[config.mk]
export PLATFORM = asap7
export DESIGN_NAME = wb_regbank_flat
export DESIGN_NICKNAME = d
export VERILOG_FILES = /design/src/rtl/wb_pkg.sv /design/src/rtl/wb_regbank_if.sv /design/src/rtl/wb_burst_addr.sv /design/src/rtl/wb_regbank.sv /design/src/flat_wrapper.sv
export SDC_FILE = /design/constraint.sdc
export NUM_CORES = 1
export LEC_CHECK = 0
export BUFFER_PORTS_ARGS = -buffer_cell BUFx3_ASAP7_75t_R
export CAP_MARGIN = 20
export CORE_MARGIN = 1
export CORE_UTILIZATION = 53
export CORNER = BC
export DETAILED_ROUTE_END_ITERATION = 16
export PLACE_DENSITY = 0.92
export SLEW_MARGIN = 0
export SYNTH_ARGS = -nofsm -noshare
export SYNTH_HDL_FRONTEND = slang
export SYNTH_HIERARCHICAL = 1
export SYNTH_MINIMUM_KEEP_SIZE = 0
export SYNTH_SLANG_ARGS = --single-unit
[constraint.sdc]
# times in ps, capacitances in fF
create_clock -name clk_i -period 340 [get_ports clk_i]
set_input_delay 17 -clock clk_i [delete_from_list [all_inputs] [get_ports clk_i]]
set_output_delay 17 -clock clk_i [all_outputs]
set_load 0.5 [all_outputs]
[src/rtl/wb_pkg.sv]
// rtl/wb_pkg.sv - shared Wishbone cycle/burst type constants and slave state type
package wb_pkg;

    localparam logic [2:0] CTI_CLASSIC = 3'b000;
    localparam logic [2:0] CTI_CONST   = 3'b001;
    localparam logic [2:0] CTI_INCR    = 3'b010;
    localparam logic [2:0] CTI_END     = 3'b111;

    localparam logic [1:0] BTE_LINEAR  = 2'b00;
    localparam logic [1:0] BTE_WRAP4   = 2'b01;
    localparam logic [1:0] BTE_WRAP8   = 2'b10;
    localparam logic [1:0] BTE_WRAP16  = 2'b11;

    typedef enum logic [1:0] {
        IDLE   = 2'd0,
        SINGLE = 2'd1,
        BURST  = 2'd2
    } state_t;

    function automatic logic cti_reserved(input logic [2:0] cti);
        return !(cti == CTI_CLASSIC || cti == CTI_CONST ||
                 cti == CTI_INCR    || cti == CTI_END);
    endfunction

endpackage

[src/rtl/wb_regbank_if.sv]
// rtl/wb_regbank_if.sv - Wishbone B4 slave-side bus bundle with master/slave views
interface wb_regbank_if;
    logic        cyc_i;
    logic        stb_i;
    logic        we_i;
    logic [31:0] adr_i;
    logic [31:0] dat_i;
    logic [3:0]  sel_i;
    logic [2:0]  cti_i;
    logic [1:0]  bte_i;
    logic [31:0] dat_o;
    logic        ack_o;
    logic        err_o;
    logic        rty_o;

    modport master (
        output cyc_i, stb_i, we_i, adr_i, dat_i, sel_i, cti_i, bte_i,
        input  dat_o, ack_o, err_o, rty_o
    );

    modport slave (
        input  cyc_i, stb_i, we_i, adr_i, dat_i, sel_i, cti_i, bte_i,
        output dat_o, ack_o, err_o, rty_o
    );
endinterface

[src/rtl/wb_burst_addr.sv]
// rtl/wb_burst_addr.sv - burst word-index counter with load, step and bte wrap
module wb_burst_addr
    import wb_pkg::*;
#(
    parameter int ADR_BITS = 10
) (
    input  logic                clk,
    input  logic                reset,
    input  logic                load,
    input  logic                step,
    input  logic [ADR_BITS-1:0] start,
    input  logic [1:0]          bte,
    output logic [ADR_BITS-1:0] idx
);
    logic [ADR_BITS-1:0] base;
    logic [ADR_BITS-1:0] inc;
    logic [ADR_BITS-1:0] mask;
    logic [ADR_BITS-1:0] nxt;

    // mask selects the index bits that count; the rest stay fixed on wrap
    always_comb begin
        base = load ? start : idx;
        inc  = base + ADR_BITS'(1);
        case (bte)
            BTE_WRAP4:  mask = ADR_BITS'(3);
            BTE_WRAP8:  mask = ADR_BITS'(7);
            BTE_WRAP16: mask = ADR_BITS'(15);
            default:    mask = '1;
        endcase
        nxt = (base & ~mask) | (inc & mask);
    end

    always_ff @(posedge clk) begin
        if (reset) begin
            idx <= '0;
        end else if (load || step) begin
            idx <= step ? nxt : base;
        end
    end
endmodule

[src/rtl/wb_regbank.sv]
// rtl/wb_regbank.sv - Wishbone B4 register-file slave with control/status words and bursts
module wb_regbank
    import wb_pkg::*;
#(
    parameter int                 N_RW       = 8,
    parameter int                 N_RO       = 8,
    parameter int                 ADR_BITS   = 10,
    parameter logic [N_RW*32-1:0] RST_VAL    = '0,
    parameter logic [N_RW*32-1:0] PULSE_MASK = '0
) (
    input  logic               clk_i,
    input  logic               reset_i,
    wb_regbank_if.slave        wb,
    output logic [N_RW*32-1:0] ctrl_o,
    output logic [N_RW-1:0]    ctrl_wr_o,
    input  logic [N_RO*32-1:0] stat_i
);
    state_t              state;
    state_t              state_nxt;
    logic [ADR_BITS-1:0] idx;
    logic [ADR_BITS-1:0] cnt;
    logic                accept;
    logic                in_rw;
    logic                in_ro;
    logic                beat_err;
    logic                do_wr;
    logic                cnt_load;
    logic                cnt_step;
    logic [31:0]         rd_data;
    logic [31:0]         dat_q;
    logic                ack_q;
    logic                err_q;
    logic [N_RW*32-1:0]  ctrl_nxt;
    logic [N_RW-1:0]     wr_vec;
    logic                unused_adr;

    assign unused_adr = ^{wb.adr_i[31:ADR_BITS+2], wb.adr_i[1:0]};

    wb_burst_addr #(.ADR_BITS(ADR_BITS)) u_burst_addr (
        .clk   (clk_i),
        .reset (reset_i),
        .load  (cnt_load),
        .step  (cnt_step),
        .start (idx),
        .bte   (wb.bte_i),
        .idx   (cnt)
    );

    // Beat decode: index source, error classification, read mux and write merge
    always_comb begin
        idx      = (state == BURST) ? cnt : wb.adr_i[ADR_BITS+1:2];
        in_rw    = int'(idx) < N_RW;
        in_ro    = !in_rw && (int'(idx) < N_RW + N_RO);
        accept   = wb.cyc_i && wb.stb_i && (state != SINGLE);
        beat_err = cti_reserved(wb.cti_i) || !(in_rw || (in_ro && !wb.we_i));
        do_wr    = accept && !beat_err && wb.we_i && in_rw;
        rd_data  = '0;
        wr_vec   = '0;
        ctrl_nxt = ctrl_o & ~PULSE_MASK;
        for (int k = 0; k < N_RW; k++) begin
            if (int'(idx) == k) begin
                rd_data   = ctrl_o[k*32 +: 32];
                wr_vec[k] = do_wr;
                for (int b = 0; b < 4; b++) begin
                    if (do_wr && wb.sel_i[b]) begin
                        ctrl_nxt[k*32 + b*8 +: 8] = wb.dat_i[b*8 +: 8];
                    end
                end
            end
        end
        for (int k = 0; k < N_RO; k++) begin
            if (int'(idx) == N_RW + k) begin
                rd_data = stat_i[k*32 +: 32];
            end
        end
    end

    always_comb begin
        state_nxt = state;
        cnt_load  = 1'b0;
        cnt_step  = 1'b0;
        case (state)
            IDLE: begin
                if (accept) begin
                    if (wb.cti_i == CTI_CONST || wb.cti_i == CTI_INCR) begin
                        state_nxt = BURST;
                        cnt_load  = 1'b1;
                        cnt_step  = (wb.cti_i == CTI_INCR);
                    end else if (!cti_reserved(wb.cti_i)) begin
                        state_nxt = SINGLE;
                    end
                end
            end
            SINGLE: state_nxt = IDLE;
            BURST: begin
                if (!wb.cyc_i) begin
                    state_nxt = IDLE;
                end else if (accept) begin
                    cnt_step = (wb.cti_i == CTI_INCR);
                    if (wb.cti_i == CTI_END || cti_reserved(wb.cti_i)) begin
                        state_nxt = IDLE;
                    end
                end
            end
            default: state_nxt = IDLE;
        endcase
    end

    always_ff @(posedge clk_i) begin
        if (reset_i) begin
            state     <= IDLE;
            ack_q     <= 1'b0;
            err_q     <= 1'b0;
            dat_q     <= '0;
            ctrl_o    <= RST_VAL;
            ctrl_wr_o <= '0;
        end else begin
            state     <= state_nxt;
            ack_q     <= accept && !beat_err;
            err_q     <= accept && beat_err;
            if (accept) begin
                dat_q <= (wb.we_i || beat_err) ? '0 : rd_data;
            end
            ctrl_o    <= ctrl_nxt;
            ctrl_wr_o <= wr_vec;
        end
    end

    assign wb.dat_o = dat_q;
    assign wb.ack_o = ack_q;
    assign wb.err_o = err_q;
    assign wb.rty_o = 1'b0;
endmodule

[src/flat_wrapper.sv]
// flat-port wrapper written by rule: the top's interface ports become plain ports
module wb_regbank_flat import wb_pkg::*;
#(
    parameter int                 N_RW       = 8,
    parameter int                 N_RO       = 8,
    parameter int                 ADR_BITS   = 10,
    parameter logic [N_RW*32-1:0] RST_VAL    = '0,
    parameter logic [N_RW*32-1:0] PULSE_MASK = '0
)
  (clk_i, reset_i, ctrl_o, ctrl_wr_o, stat_i, wb_cyc_i, wb_stb_i, wb_we_i, wb_adr_i, wb_dat_i, wb_sel_i, wb_cti_i, wb_bte_i, wb_dat_o, wb_ack_o, wb_err_o, wb_rty_o);
  wb_regbank_if wb_i ();
  input  logic clk_i;
  input  logic reset_i;
  output logic [N_RW*32-1:0] ctrl_o;
  output logic [N_RW-1:0] ctrl_wr_o;
  input  logic [N_RO*32-1:0] stat_i;
  input wire logic [$bits(wb_i.cyc_i)-1:0] wb_cyc_i;
  input wire logic [$bits(wb_i.stb_i)-1:0] wb_stb_i;
  input wire logic [$bits(wb_i.we_i)-1:0] wb_we_i;
  input wire logic [$bits(wb_i.adr_i)-1:0] wb_adr_i;
  input wire logic [$bits(wb_i.dat_i)-1:0] wb_dat_i;
  input wire logic [$bits(wb_i.sel_i)-1:0] wb_sel_i;
  input wire logic [$bits(wb_i.cti_i)-1:0] wb_cti_i;
  input wire logic [$bits(wb_i.bte_i)-1:0] wb_bte_i;
  output wire logic [$bits(wb_i.dat_o)-1:0] wb_dat_o;
  output wire logic [$bits(wb_i.ack_o)-1:0] wb_ack_o;
  output wire logic [$bits(wb_i.err_o)-1:0] wb_err_o;
  output wire logic [$bits(wb_i.rty_o)-1:0] wb_rty_o;
  assign wb_i.cyc_i = wb_cyc_i;
  assign wb_i.stb_i = wb_stb_i;
  assign wb_i.we_i = wb_we_i;
  assign wb_i.adr_i = wb_adr_i;
  assign wb_i.dat_i = wb_dat_i;
  assign wb_i.sel_i = wb_sel_i;
  assign wb_i.cti_i = wb_cti_i;
  assign wb_i.bte_i = wb_bte_i;
  assign wb_dat_o = wb_i.dat_o;
  assign wb_ack_o = wb_i.ack_o;
  assign wb_err_o = wb_i.err_o;
  assign wb_rty_o = wb_i.rty_o;
  wb_regbank #(.N_RW(N_RW), .N_RO(N_RO), .ADR_BITS(ADR_BITS), .RST_VAL(RST_VAL), .PULSE_MASK(PULSE_MASK)) u_core (.clk_i(clk_i), .reset_i(reset_i), .wb(wb_i), .ctrl_o(ctrl_o), .ctrl_wr_o(ctrl_wr_o), .stat_i(stat_i));
endmodule
[asap7_excerpts/config.mk]
# Some lines of asap7/config.mk
# The design's config.mk overrides what is set with ?=.
export DONT_USE_CELLS          = *x1p*_ASAP7* *xp*_ASAP7*
export DONT_USE_CELLS          += SDF* ICG*
export PLACE_DENSITY ?= 0.60
export MIN_ROUTING_LAYER       ?= M2
export MIN_CLK_ROUTING_LAYER   ?= M4
export MAX_ROUTING_LAYER       ?= M7
[asap7_excerpts/tech.lef]
# Some lines of asap7/lef/asap7_tech_1x_201209.lef
LAYER M2
  TYPE ROUTING ;
  DIRECTION HORIZONTAL ;
  WIDTH 0.018 ;
  PITCH 0.045 0.036 ;
END M2
LAYER M3
  TYPE ROUTING ;
  DIRECTION VERTICAL ;
  PITCH 0.036 ;
  WIDTH 0.018 ;
END M3
LAYER M4
  TYPE ROUTING ;
  DIRECTION HORIZONTAL ;
  PITCH 0.048 ;
  WIDTH 0.024 ;
END M4
LAYER M5
  TYPE ROUTING ;
  DIRECTION VERTICAL ;
  PITCH 0.048 ;
  WIDTH 0.024 ;
END M5
LAYER M6
  TYPE ROUTING ;
  DIRECTION HORIZONTAL ;
  PITCH 0.064 ;
  WIDTH 0.032 ;
END M6
LAYER M7
  TYPE ROUTING ;
  DIRECTION VERTICAL ;
  PITCH 0.064 ;
  WIDTH 0.032 ;
  TYPE ROUTING ;
  DIRECTION VERTICAL ;
END M7
# Some lines of asap7/lef/asap7sc7p5t_28_R_1x_220121a.lef
SITE asap7sc7p5t
  CLASS CORE ;
  SIZE 0.054 BY 0.270 ;
END asap7sc7p5t
[asap7_excerpts/setRC.tcl]
# Some lines of asap7/setRC.tcl
# Resistance in kohm and capacitance in fF, per um of wire. Final timing uses extracted values instead.
set_layer_rc -layer M2 -resistance 4.62311E-02 -capacitance 1.84542E-01
set_layer_rc -layer M3 -resistance 3.63251E-02 -capacitance 1.53955E-01
set_layer_rc -layer M4 -resistance 2.03083E-02 -capacitance 1.89434E-01
set_layer_rc -layer M5 -resistance 1.93005E-02 -capacitance 1.71593E-01
set_layer_rc -layer M6 -resistance 1.18619E-02 -capacitance 1.76146E-01
set_layer_rc -layer M7 -resistance 1.25311E-02 -capacitance 1.47030E-01
set_wire_rc -signal -resistance 3.23151E-02 -capacitance 1.73323E-01
set_wire_rc -clock -resistance 5.13971E-02 -capacitance 1.44549E-01
[asap7_excerpts/cells.lib]
/* An excerpt, not the whole library; the values are those that the flow read. Cells: for some kinds
   of gate, the type with the most instances after synthesis (run 1). It also covers part of the
   worst setup path after layout (run 1). Some of that path's arcs have their delay table, with only
   the index points near the path's slews and loads. The other tables are samples, cut to their
   first index points. Units and nominal conditions, the same in each file, are given once. Other
   cells, attributes and tables are omitted. */
/* asap7/lib/NLDM/asap7sc7p5t_AO_RVT_FF_nldm_211120.lib.gz */
library (asap7sc7p5t_AO_RVT_FF_nldm_211120) {
  delay_model : table_lookup;
  capacitive_load_unit (1,ff);
  leakage_power_unit : "1pW";
  time_unit : "1ps";
  voltage_unit : "1V";
  nom_temperature : 0;
  nom_voltage : 0.77;
  operating_conditions (PVT_0P77V_0C) {
    process : 1;
    temperature : 0;
    voltage : 0.77;
  }
  cell (AO21x1_ASAP7_75t_R) {
    area : 0.08748;
    leakage_power () {
      value : 82.0151;
    }
    pin (Y) {
      direction : output;
      function : "(A1 * A2) + (B)";
      max_capacitance : 46.08;
    }
    pin (A1) {
      direction : input;
      capacitance : 0.620008;
    }
    pin (A2) {
      direction : input;
      capacitance : 0.634173;
    }
    pin (B) {
      direction : input;
      capacitance : 0.634463;
    }
  }
}
/* asap7/lib/NLDM/asap7sc7p5t_INVBUF_RVT_FF_nldm_220122.lib.gz */
library (asap7sc7p5t_INVBUF_RVT_FF_nldm_211120) {
  lu_table_template (delay_template_7x7_x1) {
    variable_1 : input_net_transition;
    variable_2 : total_output_net_capacitance;
  }
  cell (BUFx2_ASAP7_75t_R) {
    area : 0.0729;
    pin (Y) {
      direction : output;
      function : "A";
      max_capacitance : 92.16;
      timing () {
        related_pin : "A";
        timing_sense : positive_unate;
        timing_type : combinational;
        cell_fall (delay_template_7x7_x1) {
          index_1 ("5, 10, 20");
          index_2 ("1.44, 2.88");
          values ( \
            "13.3951, 15.6055", \
            "15.033, 17.2451", \
            "18.1586, 20.3794" \
          );
        }
      }
    }
    pin (A) {
      direction : input;
      capacitance : 0.577042;
    }
  }
  cell (INVx1_ASAP7_75t_R) {
    area : 0.04374;
    leakage_power () {
      value : 32.6162;
    }
    pin (Y) {
      direction : output;
      function : "!A";
      max_capacitance : 46.08;
    }
    pin (A) {
      direction : input;
      capacitance : 0.683716;
    }
  }
  cell (INVx2_ASAP7_75t_R) {
    area : 0.05832;
    pin (Y) {
      direction : output;
      function : "!A";
      max_capacitance : 92.16;
      timing () {
        related_pin : "A";
        timing_sense : negative_unate;
        timing_type : combinational;
        cell_fall (delay_template_7x7_x1) {
          index_1 ("20, 40");
          index_2 ("2.88, 5.76, 11.52");
          values ( \
            "9.84565, 14.151, 21.0103", \
            "12.6278, 18.3764, 26.9845" \
          );
        }
      }
    }
    pin (A) {
      direction : input;
      capacitance : 1.32045;
    }
  }
}
/* asap7/lib/NLDM/asap7sc7p5t_OA_RVT_FF_nldm_211120.lib.gz */
library (asap7sc7p5t_OA_RVT_FF_nldm_211120) {
  lu_table_template (delay_template_7x7_x1) {
    variable_1 : input_net_transition;
    variable_2 : total_output_net_capacitance;
  }
  power_lut_template (power_template_7x7_x1) {
    variable_1 : input_transition_time;
    variable_2 : total_output_net_capacitance;
  }
  cell (OA211x2_ASAP7_75t_R) {
    area : 0.11664;
    leakage_power () {
      value : 109.87;
    }
    pin (Y) {
      direction : output;
      function : "(A1 * B * C) + (A2 * B * C)";
      max_capacitance : 92.16;
      timing () {
        related_pin : "A2";
        timing_sense : positive_unate;
        timing_type : combinational;
        cell_fall (delay_template_7x7_x1) {
          index_1 ("20, 40, 80");
          index_2 ("1.44, 2.88");
          values ( \
            "26.6167, 29.4031", \
            "32.2548, 35.0184", \
            "40.6716, 43.6046" \
          );
        }
      }
      internal_power () {
        related_pin : "C";
        when : "(!A1 * A2 * B)";
        rise_power (power_template_7x7_x1) {
          index_1 ("5, 10, 20");
          index_2 ("1.44, 2.88");
          values ( \
            "0.241871, 0.248194", \
            "0.239628, 0.245737", \
            "0.236844, 0.242005" \
          );
        }
      }
    }
    pin (A1) {
      direction : input;
      capacitance : 0.541166;
    }
    pin (A2) {
      direction : input;
      capacitance : 0.570419;
    }
    pin (B) {
      direction : input;
      capacitance : 0.437017;
    }
    pin (C) {
      direction : input;
      capacitance : 0.447261;
    }
  }
}
/* asap7/lib/NLDM/asap7sc7p5t_SIMPLE_RVT_FF_nldm_211120.lib.gz */
library (asap7sc7p5t_SIMPLE_RVT_FF_nldm_250407) {
  lu_table_template (delay_template_7x7) {
    variable_1 : input_net_transition;
    variable_2 : total_output_net_capacitance;
  }
  cell (NAND2x1_ASAP7_75t_R) {
    area : 0.08748;
    pin (Y) {
      direction : output;
      function : "(!A) + (!B)";
      max_capacitance : 46.08;
      timing () {
        related_pin : "B";
        timing_sense : negative_unate;
        timing_type : combinational;
        cell_fall (delay_template_7x7) {
          index_1 ("40, 80, 160");
          index_2 ("2.88, 5.76, 11.52");
          values ( \
            "17.3905, 25.3686, 37.7962", \
            "21.5665, 32.2384, 48.427", \
            "26.0131, 40.2937, 61.8858" \
          );
        }
      }
    }
    pin (A) {
      direction : input;
      capacitance : 1.07898;
    }
    pin (B) {
      direction : input;
      capacitance : 1.08055;
    }
  }
  cell (OR4x2_ASAP7_75t_R) {
    area : 0.11664;
    pin (Y) {
      direction : output;
      function : "(A) + (B) + (C) + (D)";
      max_capacitance : 92.16;
      timing () {
        related_pin : "B";
        timing_sense : positive_unate;
        timing_type : combinational;
        cell_fall (delay_template_7x7) {
          index_1 ("20, 40");
          index_2 ("5.76, 11.52");
          values ( \
            "41.4584, 50.0531", \
            "45.8911, 54.5205" \
          );
        }
      }
    }
    pin (A) {
      direction : input;
      capacitance : 0.656953;
    }
    pin (B) {
      direction : input;
      capacitance : 0.61397;
    }
    pin (C) {
      direction : input;
      capacitance : 0.611683;
    }
    pin (D) {
      direction : input;
      capacitance : 0.629715;
    }
  }
}
/* asap7/lib/NLDM/asap7sc7p5t_SEQ_RVT_FF_nldm_220123.lib */
library (asap7sc7p5t_SEQ_RVT_FF_nldm_220123) {
  power_lut_template (passive_power_template_7x1) {
    variable_1 : input_transition_time;
  }
  cell (DFFHQNx1_ASAP7_75t_R) {
    area : 0.2916;
    leakage_power () {
      value : 150.698;
    }
    pin (QN) {
      direction : output;
      function : "IQN";
      max_capacitance : 46.08;
    }
    pin (CLK) {
      direction : input;
      capacitance : 0.52201;
      internal_power () {
        when : "(!D * !QN)";
        fall_power (passive_power_template_7x1) {
          index_1 ("5, 10, 20");
          values ( \
            "0.729938, 0.724046, 0.718802" \
          );
        }
      }
    }
    pin (D) {
      direction : input;
      capacitance : 0.62135;
    }
    ff (IQN,IQNN) {
      clocked_on : "CLK";
      next_state : "!D";
    }
  }
}
Word-level counts from Yosys, hierarchy flattened:

Cells that the tools add are included.

* register bits: 310
* input bits: 334
* output and inout bits: 299
* logic and storage cells: 193

* add/subtract/negate cells: 1
* magnitude comparators: 2
* equality and inequality tests: 27
* multiplexer cells: 36
* bitwise operators: 12
* reduce and logical (&&, ||, !) cells: 70

Operators with widths (count)
* 32-bit 2-to-1 mux: 17
* 10-bit by 5-bit == test with 1-bit output, second input constant: 8
* 2-bit AND reduction: 32
* 10-bit by 4-bit == test with 1-bit output, second input constant: 4
* 10-bit 2-to-1 mux: 3
* 10-bit case mux with 3 select lines: 1
* 10-bit AND: 2
* 10-bit by 3-bit == test with 1-bit output, second input constant: 2
* 2-bit OR reduction: 8
* 1-bit logical AND: 12
* 2-bit 2-to-1 mux: 6
* 10-bit by 1-bit adder with 10-bit output, second input constant: 1
* 10-bit by 2-bit == test with 1-bit output, second input constant: 1
* 10-bit logical NOT: 1
* 10-bit by 4-bit < comparator with 1-bit output, second input constant: 1
* 10-bit by 5-bit < comparator with 1-bit output, second input constant: 1
* 10-bit NOT: 1
* 10-bit OR: 1
* 1-bit logical OR: 9
* 1-bit NOT: 8
* 1-bit 2-to-1 mux: 7
* 2-bit == test, second input constant: 3
* 1-bit logical NOT: 5
* 2-bit by 1-bit inequality test with 1-bit output, second input constant: 2
* other kinds (12): 12

Depth between registers and ports, before layout:

Gate-level depths: netlist (run 1).

* depth in word-level cells: 20
* mapped depth: 12

Cells and area by module:

The synthesis (run 1) kept the hierarchy.

By module, submodules not included
* wb_regbank: times used 1, cells an instance 1981, area each 245.031 µm²
* wb_burst_addr: times used 1, cells an instance 103, area each 12.349 µm²

Worst setup path before layout (run 1):

No wires, ideal clock.

* path kind: reg2reg
* start: register u_core.u_burst_addr.idx[5]
* end: register u_core.dat_q[2] (netlist: u_core/wb.dat_o[2])
* setup time: 15.0 ps
* arrival time: 272.2 ps
* path slack: 52.7 ps
* cell stages (with the launch flop): 12
* buffers on the path: 2
* clock period less this slack: 287.3 ps
* cell sequence: DFFHQNx1 -> INVx1 -> OR4x1 -> OR4x1 -> AO221x1 -> BUFx3 -> BUFx3 -> OA33x2 -> OA211x2 -> AOI221x1 -> OA21x2 -> OA21x2

* longest elaborated chain between the ends: 19

RTL lines
* start: declaration: line wb_burst_addr.sv:13 `output logic [ADR_BITS-1:0] idx`
* start signal: assignment: line wb_burst_addr.sv:37 `idx <= step ? nxt : base;`
* 10-bit 2-to-1 mux (*): line wb_regbank.sv:51 `idx = (state == BURST) ? cnt : wb.adr_i[ADR_BITS+1:2];`
* 10-bit logical NOT: line wb_regbank.sv:61 `if (int'(idx) == k) begin`
* 32-bit 2-to-1 mux (8 in series): line wb_regbank.sv:61
* 32-bit 2-to-1 mux (8 in series): line wb_regbank.sv:72 `if (int'(idx) == N_RW + k) begin`
* 32-bit 2-to-1 mux (*): line wb_regbank.sv:122 `dat_q <= (wb.we_i || beat_err) ? '0 : rd_data;`
* end signal: assignment: line wb_regbank.sv:122
* end: declaration: line wb_regbank.sv:30 `logic [31:0] dat_q;`

Every way passes the cells marked *; elsewhere a longest branch is shown, timed or not.
A chain may end at the register's enable or synchronous reset.

Final worst setup path (run 1):

* start: register u_core.state[0]
* end: register u_core.ctrl_o[48]

* longest elaborated chain between the ends: 15

RTL lines
* start: declaration: line wb_regbank.sv:18 `state_t state;`
* start signal: assignment: line wb_regbank.sv:118 `state <= state_nxt;`
* 2-bit == test: line wb_regbank.sv:51
* 10-bit 2-to-1 mux: line wb_regbank.sv:51
* 10-bit by 4-bit < comparator with 1-bit output: line wb_regbank.sv:52 `in_rw = int'(idx) < N_RW;`
* 1-bit logical NOT: line wb_regbank.sv:53 `in_ro = !in_rw && (int'(idx) < N_RW + N_RO);`
* 1-bit logical AND: line wb_regbank.sv:53
* 1-bit logical AND: line wb_regbank.sv:55 `beat_err = cti_reserved(wb.cti_i) || !(in_rw || (in_ro && !wb.we_i));`
* 1-bit logical OR: line wb_regbank.sv:55
* 1-bit logical NOT: line wb_regbank.sv:55
* 1-bit logical OR: line wb_regbank.sv:55
* 1-bit logical NOT: line wb_regbank.sv:56 `do_wr = accept && !beat_err && wb.we_i && in_rw;`
* 1-bit logical AND (3 in series): line wb_regbank.sv:56
* 1-bit logical AND: line wb_regbank.sv:65 `if (do_wr && wb.sel_i[b]) begin`
* 2-bit AND reduction (no line) (*)
* end signal: assignment: line wb_regbank.sv:124 `ctrl_o <= ctrl_nxt;`
* end: declaration: line wb_regbank.sv:14 `output logic [N_RW*32-1:0] ctrl_o,`

Marks and branches as above.

Use of the excerpt's cells after synthesis (run 1):

Instances and area
* AO21x1: count 357, area of all instances 31.230 µm²
* INVx1: count 332, area of all instances 14.522 µm²
* DFFHQNx1: count 310, area of all instances 90.396 µm²
* OA211x2: count 279, area of all instances 32.543 µm²
* BUFx2: count 154, area of all instances 11.227 µm²
* NAND2x1: count 68, area of all instances 5.949 µm²
* INVx2: count 3, area of all instances 0.175 µm²
* types not in the excerpt (38): count 581, area of all instances 71.340 µm²
* all cells: count 2084, area of all instances 257.381 µm²

Worst setup path after layout (run 1), arc by arc:

With extracted wires. A load is pins plus wire; the timer also models wire resistance, so a delay can differ from the table's value at that load.

* path kind: reg2reg
* clock arrival at the launching flip-flop: 67.4 ps

Arcs
* DFFHQNx1: timing arc CLK->QN, transitions rise->rise, wire delay to the input 0.0 ps, input slew 17.8 ps, fanout 4, output load 3.97 fF, cell delay 49.4 ps
* INVx2: timing arc A->Y, transitions rise->fall, wire delay to the input 0.3 ps, input slew 33.0 ps, fanout 11, output load 9.02 fF, cell delay 20.6 ps
* OR4x2: timing arc B->Y, transitions fall->fall, wire delay to the input 0.4 ps, input slew 31.1 ps, fanout 11, output load 11.35 fF, cell delay 50.8 ps
* AOI22x1: timing arc A1->Y, transitions fall->rise, wire delay to the input 2.8 ps, input slew 40.6 ps, fanout 4, output load 5.71 fF, cell delay 32.9 ps
* BUFx6f: timing arc A->Y, transitions rise->rise, wire delay to the input 0.8 ps, input slew 50.4 ps, fanout 31, output load 38.04 fF, cell delay 26.4 ps
* AND2x4: timing arc A->Y, transitions rise->rise, wire delay to the input 17.9 ps, input slew 71.7 ps, fanout 36, output load 33.66 fF, cell delay 32.4 ps
* NAND2x1: timing arc B->Y, transitions rise->fall, wire delay to the input 24.8 ps, input slew 94.5 ps, fanout 8, output load 6.38 fF, cell delay 35.1 ps
* OA211x2: timing arc A2->Y, transitions fall->fall, wire delay to the input 0.7 ps, input slew 50.6 ps, fanout 1, output load 1.13 fF, cell delay 33.8 ps
* BUFx2: timing arc A->Y, transitions fall->fall, wire delay to the input 0.1 ps, input slew 12.3 ps, fanout 1, output load 0.73 fF, cell delay 14.6 ps

* arrival time: 411.5 ps
* required time: 402.1 ps
* path slack: -9.3 ps

==> results by group, run 1 <==
Global routing
  – Maximum number of pins on one net before global-route repair: 77
  – Total routing resource utilization after global routing: 0.2087
  – Via count of the first global-routing pass: 24250
  – Wire length of the first global-routing pass: 15080 um
  – Total congestion overflow after global routing: 0

Finish
  – Cell area after layout: 344.7 um^2
  – Ratio of cells with drive above 1 in the final layout: 0.5334
  – Number of nets at the end of the flow: ~3300
  – Diodes inserted: 0
  – Footprint of the multi-input gates: 138.9 um^2
  – Register cell area after layout: 90.40 um^2
  – Filler Cell Count: 1993
  – Area growth, synth to finish: 33.91%

Worst setup path
  – FF-to-FF setup slack: -9 ps
  – Combined buffer and inverter count along the critical path: 3
  – Critical Path RT: 402 ps
  – Cell type group with the largest total delay on the critical path: simple AND/OR/NAND/NOR gates
  – Endpoint class of the critical path: flip-flop
  – Crit start category: flip-flop
  – Critical Path Max Stage Delay: 51 ps
  – Critical-path cell with the highest stage delay: OR4x2_ASAP7_75t_R
  – CP Cell Sequence: INVx2, OR4x2, AOI22x1, BUFx6f, AND2x4, NAND2x1, OA211x2, BUFx2
  – Worst-path maximum fanout: 36
  – Data arrival, critical path: 411 ps
  – Path type of the worst setup path: reg2reg

Route
  – Wire length the detailed router placed on M2: 3011 um
  – Drt drc: 0
  – Post-DRT Antenna Nets: 0
  – First-pass iteration count of the detailed router: 6
  – Wire length per cell after detailed routing: ~3.4 um
  – Total number of vias: 28100
  – Total wire length: approximately 11000 um
  – Total length of routed M3 wires: 4917 um
  – DRC marker count from the first detailed-route iteration: 1159
  – Average vias per placed instance: 8.910
  – Detailed-routed wire length on M4: 2196 um

Clock tree
  – Clock-pin transition on the worst setup and hold timing paths: roughly 21 ps
  – Root Driver: BUFx8_ASAP7_75t_R
  – Clock latency reported for the late side of the worst-skew pair: 72 ps
  – TritonCTS Buffers: 17
  – Clock H-tree levels: 1
  – Clock tree buffer depth: 3
  – TritonCTS clock tree: built
  – Clock sinks: 310

Synth
  – Ys async rst share: 0
  – Average cell area after synthesis: 0.1235 um^2
  – Number of unique standard cell types used by synthesis: 45
  – Netlist area before placement: 257.4 um^2
  – Gate count of the mapped netlist: 2084
  – Synth Warn #: 34
  – Most used DFF post-synth: DFFHQNx1_ASAP7_75t_R
  – Post-synthesis sequential area ratio: 0.3512
  – Synth top area cells: DFFHQNx1_ASAP7_75t_R, OA211x2_ASAP7_75t_R, AO21x1_ASAP7_75t_R, INVx1_ASAP7_75t_R, BUFx2_ASAP7_75t_R
  – Net Count, Synth: 2418
  – Cell type with the highest aggregate area in the netlist: DFFHQNx1_ASAP7_75t_R
  – Share of the synthesized area in the top cell type: 0.3512
  – Synthesis-stage register bit count: 310

Power and ir drop
  – Pwr dens: 7959 nW/um^2
  – Max rail drop VDD: 6866 uV
  – Static Leakage: 270.1 nW
  – Total Power Consumption: 2.743 mW

Floorplanning
  – Number of placement rows: ~80
  – Standard cell core area: roughly 480 um^2
  – Die Span Y: 24.04 um
  – Die area: 577.7 um^2
  – Die width: 24.04 um
  – Initial core utilization: 0.5355
  – I/O pin total: approximately 630

STA
  – Final worst-path cycle share: 1.027
  – Worst-case headroom to the max-slew limit: 0.6771
  – Unrepaired setup endpoints after global routing: false
  – Setup clock skew after layout: just under 7 ps
  – Min Tclk post-route: 349.3 ps
  – Number of max-slew violations in the final report: 0
  – Slew at the pin with the worst max-slew slack: approximately 100 ps
  – Peak clock frequency supported by timing: 2863 MHz
  – Final hold violation count: 0
  – Setup ws final: -9.327 ps
  – # setup viols final: 8

Placement
  – DP Wirelength: roughly 7500 um
  – Final weighted congestion of routability-driven global placement: 0.6284
  – Post-placement cell area: 309.8 um^2
  – I/O Buffers: 609

Worst hold path
  – Class of the most critical hold timing path: in2reg

Status
  – Outcome: complete, but fails checks
  – Failing checks: negative setup slack

Job
  – Count of max-cap constraint violations: 0
synthesized netlist by cell type, types with 3 or more instances:
| cell type | count |
|---|---|
| AND2x4_ASAP7_75t_R | 5 |
| AND2x2_ASAP7_75t_R | 31 |
| NAND2x1_ASAP7_75t_R | 68 |
| AO32x1_ASAP7_75t_R | 28 |
| OA33x2_ASAP7_75t_R | 6 |
| DFFHQNx1_ASAP7_75t_R | 310 |
| OR2x2_ASAP7_75t_R | 26 |
| AND3x1_ASAP7_75t_R | 53 |
| INVx2_ASAP7_75t_R | 3 |
| NAND3x1_ASAP7_75t_R | 5 |
| AO222x2_ASAP7_75t_R | 38 |
| OA222x2_ASAP7_75t_R | 17 |
| AND4x1_ASAP7_75t_R | 13 |
| OA22x2_ASAP7_75t_R | 21 |
| INVx1_ASAP7_75t_R | 332 |
| AND5x1_ASAP7_75t_R | 4 |
| OAI22x1_ASAP7_75t_R | 29 |
| AO221x1_ASAP7_75t_R | 37 |
| BUFx3_ASAP7_75t_R | 20 |
| AO211x2_ASAP7_75t_R | 4 |
| AOI21x1_ASAP7_75t_R | 10 |
| OAI21x1_ASAP7_75t_R | 14 |
| BUFx6f_ASAP7_75t_R | 4 |
| AO22x1_ASAP7_75t_R | 15 |
| AOI22x1_ASAP7_75t_R | 37 |
| OR3x1_ASAP7_75t_R | 31 |
| OA21x2_ASAP7_75t_R | 60 |
| XNOR2x2_ASAP7_75t_R | 8 |
| AOI221x1_ASAP7_75t_R | 8 |
| AOI211x1_ASAP7_75t_R | 6 |
| NOR2x1_ASAP7_75t_R | 16 |
| BUFx2_ASAP7_75t_R | 154 |
| OA211x2_ASAP7_75t_R | 279 |
| OR4x1_ASAP7_75t_R | 19 |
| OR5x1_ASAP7_75t_R | 3 |
| AO21x1_ASAP7_75t_R | 357 |
logic make-up (layout without fill, tap and decap cells):
| family | after synthesis | count (layout) | synth area share |
|---|---|---|---|
| AOI/OAI and AO/OA | 972 | 972 | 0.4319 |
| buffers and inverters | 513 | 1421 | 0.1098 |
| DFF | 310 | 310 | 0.3512 |
| and+or+nand+nor | 279 | 279 | 0.1013 |
| xor gates and xnor gates | 9 | 9 | 0.005608 |
| other | 1 | 1 | 0.0001699 |
sequential cells by signal, indices dropped and copies added (netlist names):
name,count
u_core/ctrl_o,256
u_core/ctrl_wr_o,8
u_core/state,2
u_core/u_burst_addr/idx,10
u_core/wb.ack_o,1
u_core/wb.dat_o,32
u_core/wb.err_o,1
power breakdown:
group / leakage, nW / internal (mW) / switching, mW / total [mW]
clock: 6.62 / 0.526 / 0.519 / 1.05
combinational: 212 / 0.174 / 0.148 / 0.322
sequential: 51.2 / 1.37 / 0.00151 / 1.38
total: 270 / 2.07 / 0.669 / 2.74
cell type report:
type | count | share of cell area
clock buffer | 24 | 0.01802
clock inverter | 6 | 0.003088
inverter | 335 | 0.04273
multi-input combinational | 1260 | 0.4031
sequential | 310 | 0.2623
tap | 162 | 0.01371
tie | 1 | 0.0001269
timing repair buffer | 1056 | 0.2569
path summary, 6_finish.rpt:
path / from / end / cells after the start
hold reg to reg: u_core/wb.dat_o[31] / u_core/wb.dat_o[31] / 3
setup reg to reg: u_core/state[0] / u_core/ctrl_o[48] / 8
setup / recovery: u_core/state[0] / u_core/ctrl_o[48] / 8
hold / removal: wb_dat_i[24] / u_core/ctrl_o[248] / 4
cell usage in the layout (no fill, tap or decap), types with 3 or more instances in the layout:
cell type and n:
BUFx3_ASAP7_75t_R 666, BUFx2_ASAP7_75t_R 366, AO21x1_ASAP7_75t_R 357, INVx1_ASAP7_75t_R 331, DFFHQNx1_ASAP7_75t_R 310, OA211x2_ASAP7_75t_R 279, NAND2x1_ASAP7_75t_R 68, OA21x2_ASAP7_75t_R 60
AND3x1_ASAP7_75t_R 53, AO222x2_ASAP7_75t_R 38, AOI22x1_ASAP7_75t_R 37, AO221x1_ASAP7_75t_R 37, OR3x1_ASAP7_75t_R 31, OAI22x1_ASAP7_75t_R 29, AND2x2_ASAP7_75t_R 28, AO32x1_ASAP7_75t_R 28
OR2x2_ASAP7_75t_R 26, BUFx6f_ASAP7_75t_R 25, OA22x2_ASAP7_75t_R 21, OR4x1_ASAP7_75t_R 18, OA222x2_ASAP7_75t_R 17, NOR2x1_ASAP7_75t_R 16, AO22x1_ASAP7_75t_R 15, BUFx16f_ASAP7_75t_R 14
OAI21x1_ASAP7_75t_R 14, AND4x1_ASAP7_75t_R 13, AOI21x1_ASAP7_75t_R 10, AOI221x1_ASAP7_75t_R 8, XNOR2x2_ASAP7_75t_R 8, AND2x4_ASAP7_75t_R 6, AOI211x1_ASAP7_75t_R 6, OA33x2_ASAP7_75t_R 6
NAND3x1_ASAP7_75t_R 5, BUFx12_ASAP7_75t_R 4, INVx3_ASAP7_75t_R 4, AND5x1_ASAP7_75t_R 4, AO211x2_ASAP7_75t_R 4, BUFx8_ASAP7_75t_R 3, INVx2_ASAP7_75t_R 3, OR5x1_ASAP7_75t_R 3
repair_timing:
| item | in CTS | in global routing |
|---|---|---|
| endpoints found under the hold margin | 297 | 10 |
| setup buffers | 0 | 8 |
| hold buffers | 355 | 9 |
| gates resized for setup | 0 | 9 |
| endpoints found under the setup margin | 0 | 47 |
worst register-to-register path, delay by kind of cell, from the launching register on:
family / cells / stage delay [ps]
buf+inv: 3 / 63
simple gates: 3 / 161
flops: 1 / 49
compound gates: 2 / 70
through the flow:
stage | setup TNS [ps] | hold slack, ps | instances | utilization | setup WS [ps]
final | -59.44 | 1.034 | 3154 | 0.7171 | -9.327
after global placement | 0 | 33.43 | 2752 | 0.6444 | 15.37
after floorplan | 0 | 16.55 | 2084 | - | 52.74
after global routing | 0 | -0.03468 | 3154 | 0.7171 | 0.6510
after detailed placement | 0 | 33.40 | 2752 | 0.6444 | 7.676
after CTS | 0 | 0.02365 | 3137 | 0.7134 | 3.108
per-layer routing:
| metal | GRT usage | vias to the layer above | share of wire |
|---|---|---|---|
| M1 | - | 9419 | - |
| M2 | 0.4499 | 14300 | 0.28 |
| M3 | 0.4044 | 3793 | 0.46 |
| M4 | 0.09984 | 584 | 0.20 |
| M5 | 0.07129 | 8 | 0.061 |
| M6 | 0.001690 | 2 | 0.00093 |
| M7 | 0.001056 | - | 0.00046 |
No activity file was read; power rests on OpenSTA's default activity.
==> run 2: changes to the inputs <==
--- a/config.mk
+++ b/config.mk
@@ -8,10 +8,11 @@
 export BUFFER_PORTS_ARGS = -buffer_cell BUFx3_ASAP7_75t_R
 export CAP_MARGIN = 20
 export CORE_MARGIN = 1
-export CORE_UTILIZATION = 53
+export CORE_UTILIZATION = 55
 export CORNER = BC
 export DETAILED_ROUTE_END_ITERATION = 16
-export PLACE_DENSITY = 0.92
+export PLACE_DENSITY = 0.91
+export RECOVER_POWER = 50
 export SLEW_MARGIN = 0
 export SYNTH_ARGS = -nofsm -noshare
 export SYNTH_HDL_FRONTEND = slang
==> constraint.sdc (replaced) <==
# times in ps, capacitances in fF
create_clock -name clk_i -period 430 [get_ports clk_i]
set_input_delay 21.5 -clock clk_i [delete_from_list [all_inputs] [get_ports clk_i]]
set_output_delay 21.5 -clock clk_i [all_outputs]
set_load 0.5 [all_outputs]
==> run 2 against run 1 <==
The flow now finishes without violations. Sequential power down 21%. Utilization shrank 1.4 points. Non-clock buffer count decreased by 179. Final cell count fell by 5.9%. Clock power shrank 28%. Worst hold slack gained 0.29 ps. First-iteration DRC count shrank 19%. Clock skew fell by 0.066 ps. Fmax decreased by 15%. Critical path depth rose by 1. Die area down 3.3%. Setup slack improved by 28 ps.
==> results by group, run 2 (synthesized netlist as in run 1, its figures left out) <==
Clock tree
  – Clock tree buffer depth: 3 (unchanged)
  – Post-CTS setup-driven buffer insertion count: 0 (unchanged)
  – TritonCTS Buffers: 17 (unchanged)
  – Clock H-tree levels: 1 (unchanged)
  – Clock latency reported for the late side of the worst-skew pair: 68 ps (-4 ps)
  – TritonCTS clock tree: built
  – Quantity of hold-fixing buffers added after cts: 228 (-36%)
  – Clock sinks: 310 (unchanged)
  – Clock-pin transition on the worst setup and hold timing paths: 15 ps (-6 ps)
  – Resized cells post-CTS: 0 (unchanged)
  – Root Driver: BUFx8_ASAP7_75t_R

Finish
  – Area growth, synth to finish: 25.88%
  – Register ranked first by flip-flop count: u_core/ctrl_o
  – Most common cell after layout, fill and taps aside: BUFx2_ASAP7_75t_R
  – Cell area after layout: 324.0 um^2 (-6.0%)
  – Diodes inserted: 0 (unchanged)
  – Most used cells in the layout excluding fill and tap cells: BUFx2_ASAP7_75t_R, AO21x1_ASAP7_75t_R, BUFx3_ASAP7_75t_R
  – Ratio of cells with drive above 1 in the final layout: 0.5028 (-0.03058)
  – Number of flip-flops in the largest register: 256 (unchanged)
  – Number of nets at the end of the flow: 3136 (-5.4%)

Worst setup path
  – Number of cell instances on the worst register-to-register path: 9 (+1)
  – Worst r2r src: u_core/state[0]
  – Critical Path RT: 491 ps (+89 ps)
  – Reg-to-reg endpoint: u_core/wb.dat_o[24]
  – Path type of the worst setup path: reg2reg
  – Data arrival, critical path: 473 ps (+62 ps)
  – FF-to-FF setup slack: 18 ps (+28 ps)
  – Worst-path maximum fanout: 39 (+8.3%)
  – Crit start category: flip-flop
  – Endpoint class of the critical path: flip-flop

Floorplanning
  – Number of placement rows: 79 (-2.5%)
  – Die width: 23.63 um (-1.7%)
  – Initial core utilization: 0.5586 (+0.02316)
  – Die area: 558.5 um^2 (-3.3%)
  – I/O pin total: 633 (unchanged)
  – Die Span Y: 23.63 um (-1.7%)
  – Standard cell core area: 460.7 um^2 (-4.1%)

Placement
  – Final weighted congestion of routability-driven global placement: 0.6320 (+0.57%)
  – Worst slack at placement: 59.92 ps (+52.24 ps)
  – DP Wirelength: 7279 um (-3.2%)
  – Post-placement cell area: 305.8 um^2 (-1.3%)
  – I/O Buffers: 609 (unchanged)

Job
  – Count of max-cap constraint violations: 0 (unchanged)

Power and ir drop
  – Pwr dens: 6378 nW/um^2 (-20%)
  – Max rail drop VDD: 4009 uV (-42%)
  – Static Leakage: 244.8 nW (-9.4%)

STA
  – # setup viols final: 0 (-8)
  – Setup clock skew after layout: 6.833 ps (-0.06608 ps)
  – Number of max-slew violations in the final report: 0 (unchanged)
  – Post-route setup TNS: 0 ps (+59.44 ps)
  – Slew at the pin with the worst max-slew slack: 143.8 ps (+40.52 ps)
  – Final hold violation count: 0 (unchanged)
  – Peak clock frequency supported by timing: 2429 MHz (-15%)
  – Worst-case headroom to the max-slew limit: 0.5505 (-0.1266)
  – Final worst-path cycle share: 0.9575 (-0.06997)
  – Min Tclk post-route: 411.7 ps (+62.38 ps)
  – Worst Hold Margin: 1.329 ps (+0.2943 ps)
  – Unrepaired setup endpoints after global routing: false
  – Setup ws final: 18.29 ps (+27.62 ps)

Route
  – DRC marker count from the first detailed-route iteration: 935 (-19%)
  – Detailed-routed wire length on M4: 2036 um (-7.3%)
  – Total number of vias: 26780 (-4.7%)
  – First-pass iteration count of the detailed router: 4 (-2)
  – Average vias per placed instance: 9.024 (+1.3%)
  – Drt drc: 0 (unchanged)
  – Wire length per cell after detailed routing: 3.343 um (-2.4%)
  – Total length of routed M3 wires: 4460 um (-9.3%)
  – Post-DRT Antenna Nets: 0 (unchanged)
  – Wire length the detailed router placed on M2: 2850 um (-5.3%)
  – Total wire length: 9921 um (-8.1%)
  – Top sig layer: M6

Global routing
  – Maximum number of pins on one net before global-route repair: 80 (+3.9%)
  – Total routing resource utilization after global routing: 0.2014 (-0.007267)
  – Via count of the first global-routing pass: 23160 (-4.5%)
  – Wire length of the first global-routing pass: 14050 um (-6.8%)
  – Total congestion overflow after global routing: 0 (unchanged)

Worst hold path
  – Class of the most critical hold timing path: in2reg
  – Endpoint of the worst hold-timing path: u_core/wb.dat_o[7]
  – Worst hold start: stat_i[71]
  – Cell depth of the worst hold path: 5 (+1)

Status
  – Outcome: finished, final reports clean
-- run 2: through the flow --
| stage | cells | power (mW) | utilization |
|---|---|---|---|
| floorplan | 2084 | 1.199 | - |
| global placement | 2713 | 1.309 | 0.6638 |
| detailed placement | 2713 | 1.311 | 0.6638 |
| CTS | 2968 | 2.052 | 0.7128 |
| global route | 2968 | 2.088 | 0.7032 |
| finish | 2968 | 2.066 | 0.7032 |
-- run 2: cell type report --
class	count	area [um^2]
Clock inverter	3	0.2624
Tie cell	1	0.04374
Multi-Input combinational cell	1260	138.6
Clock buffer	24	5.701
Inverter	335	14.73
Fill cell	2199	136.7
Sequential cell	310	90.40
Timing Repair Buffer	877	69.62
Tap cell	158	4.607
-- run 2: critical path: stages, from the launching register on --
cell,delay (ps)
DFFHQNx1_ASAP7_75t_R,41
BUFx2_ASAP7_75t_R,37
NAND2x1_ASAP7_75t_R,58
AOI221x1_ASAP7_75t_R,38
BUFx3_ASAP7_75t_R,34
AND2x2_ASAP7_75t_R,53
AO222x2_ASAP7_75t_R,54
OR3x1_ASAP7_75t_R,22
AO22x1_ASAP7_75t_R,21
BUFx2_ASAP7_75t_R,15
-- run 2: power breakdown --
part / internal (mW) / total, mW / switching (mW) / leakage [nW]
clock: 0.365 / 0.755 / 0.389 / 5.70
combinational: 0.118 / 0.223 / 0.105 / 188
sequential: 1.09 / 1.09 / 0.00110 / 51.2
-- run 2: per-layer routing --
layer	GRT usage	up-vias
M7	0	-
M3	0.3873	3517
M4	0.09081	509
M2	0.4425	13690
M6	0	0
M5	0.06984	8
M1	-	9058
-- run 2: worst max-delay path by stage --
stage,start,to,slack [ps],depth (start not counted)
4_1_cts,u_core/state[1],u_core/wb.dat_o[24],49,9
3_5_place_dp,u_core/state[1],u_core/wb.dat_o[17],60,8
6_report,u_core/state[0],u_core/wb.dat_o[24],18,9
3_3_place_gp,u_core/state[1],u_core/wb.dat_o[17],63,8
5_1_grt,u_core/state[0],u_core/wb.dat_o[24],18,9
2_1_floorplan,u_core/u_burst_addr/idx[5],u_core/wb.dat_o[2],143,11
==> run 3: changes to the inputs <==
--- a/config.mk
+++ b/config.mk
@@ -8,10 +8,11 @@
 export BUFFER_PORTS_ARGS = -buffer_cell BUFx3_ASAP7_75t_R
 export CAP_MARGIN = 20
 export CORE_MARGIN = 1
-export CORE_UTILIZATION = 55
+export CORE_UTILIZATION = 25
 export CORNER = BC
 export DETAILED_ROUTE_END_ITERATION = 16
-export PLACE_DENSITY = 0.91
+export MAX_ROUTING_LAYER = M5
+export PLACE_DENSITY = 0.52
 export RECOVER_POWER = 50
 export SLEW_MARGIN = 0
 export SYNTH_ARGS = -nofsm -noshare
==> run 3 against run 2 <==
Fmax grew 0.96%. Sequential power is essentially flat. Die area grew 110%. Flip-flop and latch count is the same. Worst hold slack gained 3.5 ps. Clock power grew 20%. Clock skew grew 0.34 ps. Sequential share of layout area shrank 1.1 points. Via count shrank 1.3%. Largest cell class unchanged. Power grew 8.1%. Critical endpoint is now u_core/wb.dat_o[23]. Count of clock-buffer cells in the layout shrank 1.
==> results by group, run 3 (synthesized netlist as in run 1, its figures left out) <==
STA
  – Peak clock frequency supported by timing: 2452 MHz (+0.96%)
  – Post-route setup TNS: 0 ps (unchanged)
  – # setup viols final: 0 (unchanged)
  – Min Tclk post-route: 407.8 ps (-3.933 ps)
  – Setup clock skew after layout: 7.175 ps (+0.3421 ps)
  – Setup ws final: 22.23 ps (+3.933 ps)
  – Worst Hold Margin: 4.867 ps (+3.539 ps)
  – Worst-case headroom to the max-slew limit: 0.4639 (-0.08659)
  – Final hold violation count: 0 (unchanged)
  – Final worst-path cycle share: 0.9483 (-0.009147)
  – Unrepaired setup endpoints after global routing: false
  – Number of max-slew violations in the final report: 0 (unchanged)
  – Slew at the pin with the worst max-slew slack: 171.6 ps (+27.71 ps)

Route
  – Post-DRT Antenna Nets: 0 (unchanged)
  – First-pass iteration count of the detailed router: 5 (+1)
  – DRC marker count from the first detailed-route iteration: 703 (-25%)
  – Total wire length: 12100 um (+22%)
  – Total number of vias: 26440 (-1.3%)
  – Wire length per cell after detailed routing: 3.778 um (+13%)
  – Average vias per placed instance: 8.256 (-8.5%)
  – Drt drc: 0 (unchanged)

Finish
  – Diodes inserted: 0 (unchanged)
  – Register ranked first by flip-flop count: u_core/ctrl_o
  – Most used cells in the layout excluding fill and tap cells: BUFx2_ASAP7_75t_R, AO21x1_ASAP7_75t_R, BUFx3_ASAP7_75t_R
  – Most common cell after layout, fill and taps aside: BUFx2_ASAP7_75t_R
  – Area growth, synth to finish: 30.96%
  – Filler Cell Count: 5051 (+130%)
  – Number of nets at the end of the flow: 3229 (+3.0%)
  – Ratio of cells with drive above 1 in the final layout: 0.5193 (+0.01642)
  – Number of flip-flops in the largest register: 256 (unchanged)

Worst setup path
  – Data arrival, critical path: 465 ps (-8 ps)
  – Critical Path Max Stage Delay: 62 ps (+3 ps)
  – Worst-path maximum fanout: 22 (-44%)
  – Endpoint class of the critical path: flip-flop
  – Critical-path cell with the highest stage delay: AND3x1_ASAP7_75t_R
  – Cell type group with the largest total delay on the critical path: buffers and inverters
  – CP Cell Sequence: INVx2, AO21x1, AOI22x1, NAND2x2, AND3x1, BUFx3, NAND2x1, BUFx2, OAI22x1, BUFx2, BUFx2
  – Critical Path RT: 487 ps (-4 ps)
  – Crit start category: flip-flop
  – Combined buffer and inverter count along the critical path: 5 (+2)
  – Cell repeated most along the worst path: BUFx2_ASAP7_75t_R
  – Path type of the worst setup path: reg2reg

Floorplanning
  – I/O pin total: 633 (unchanged)
  – Standard cell core area: 1020 um^2 (+120%)
  – Die width: 34.09 um (+44%)
  – Initial core utilization: 0.2523 (-0.3064)
  – Die Span Y: 34.09 um (+44%)
  – Die area: 1162 um^2 (+110%)
  – Number of placement rows: 118 (+49%)

Status
  – Outcome: finished, final reports clean

Global routing
  – Via count of the first global-routing pass: 23090 (-0.31%)
  – Total congestion overflow after global routing: 0 (unchanged)
  – Wire length of the first global-routing pass: 16250 um (+16%)
  – Maximum number of pins on one net before global-route repair: 87 (+8.8%)
  – Total routing resource utilization after global routing: 0.1535 (-0.04793)

Clock tree
  – Clock H-tree levels: 1 (unchanged)
  – Post-CTS setup-driven buffer insertion count: 0 (unchanged)
  – TritonCTS clock tree: built
  – Quantity of hold-fixing buffers added after cts: 306 (+34%)
  – Clock-pin transition on the worst setup and hold timing paths: 15 ps (about the same)
  – Clock latency reported for the late side of the worst-skew pair: 70 ps (about the same)
  – Clock tree buffer depth: 3 (unchanged)
  – Root Driver: BUFx8_ASAP7_75t_R
  – Clock sinks: 310 (unchanged)
  – Resized cells post-CTS: 0 (unchanged)
  – TritonCTS Buffers: 19 (+2)

Worst hold path
  – Class of the most critical hold timing path: in2reg

Placement
  – Final weighted congestion of routability-driven global placement: 0.6743 (+6.7%)
  – DP Wirelength: 9385 um (+29%)
  – I/O Buffers: 609 (unchanged)
  – Worst slack at placement: 46.94 ps (-12.97 ps)

Power and ir drop
  – Static Leakage: 252.8 nW (+3.3%)
  – Pwr dens: 6626 nW/um^2 (+3.9%)
  – Max rail drop VDD: 3008 uV (-25%)

Job
  – Count of max-cap constraint violations: 0 (unchanged)
==> run 3: cell count changes in the layout (fill, tap and decap cells not counted), sizes merged <==
cell     delta
CKINVDC     +2
BUF        +90
INV         +4
==> run 3: tightest hold or removal path, cell delays in order <==
cell,delay [ps]
BUFx3_ASAP7_75t_R,10
AO21x1_ASAP7_75t_R,14
AOI211x1_ASAP7_75t_R,13
OAI21x1_ASAP7_75t_R,9
AO32x1_ASAP7_75t_R,17
==> run 3: area by class of cell <==
| type | instances | area [um^2] | share of cell area |
|---|---|---|---|
| clock inverters | 9 | 1.356 | 0.004023 |
| repair buffers | 968 | 76.46 | 0.2268 |
| inverters | 335 | 14.73 | 0.04369 |
| flip-flops and latches | 310 | 90.40 | 0.2682 |
| clock buffers | 23 | 6.765 | 0.02007 |
| tie cells | 1 | 0.04374 | 0.0001298 |
| well taps | 296 | 8.631 | 0.02561 |
| multi-input cells | 1260 | 138.7 | 0.4115 |
==> run 3: routing by layer <==
metal,vias to the layer above,track usage,routed length (um)
M1,9247,-,-
M2,14500,0.2812,4654
M3,2323,0.2273,5456
M4,364,0.03636,1476
M5,0,0.03124,509
M6,0,-,0
M7,-,-,0
==> run 3: path summary, 6_finish.rpt <==
check        slack (ps)  depth (start not counted)             endpoint                start
min reg2reg          44                          2  u_core/wb.dat_o[10]  u_core/wb.dat_o[10]
min                   5                          5  u_core/wb.dat_o[10]          stat_i[202]
max                  22                         11  u_core/wb.dat_o[23]      u_core/state[1]
max reg2reg          22                         11  u_core/wb.dat_o[23]      u_core/state[1]
==> run 3: report_power, final <==
group	leakage, nW	internal [mW]	total [mW]	switching [mW]
sequential	51.2	1.09	1.09	0.00113
clock	7.55	0.464	0.909	0.445
combinational	194	0.125	0.237	0.112
==> run 3: stage by stage <==
stage	util	std cells	instance area, um^2	total power [mW]
after CTS	0.3346	3201	341.4	2.239
after global routing	0.3304	3202	337.1	2.276
after floorplan	-	2084	257.4	1.199
final	0.3304	3202	337.1	2.233
after detailed placement	0.3048	2863	310.9	1.323
after global placement	0.3048	2863	310.9	1.321
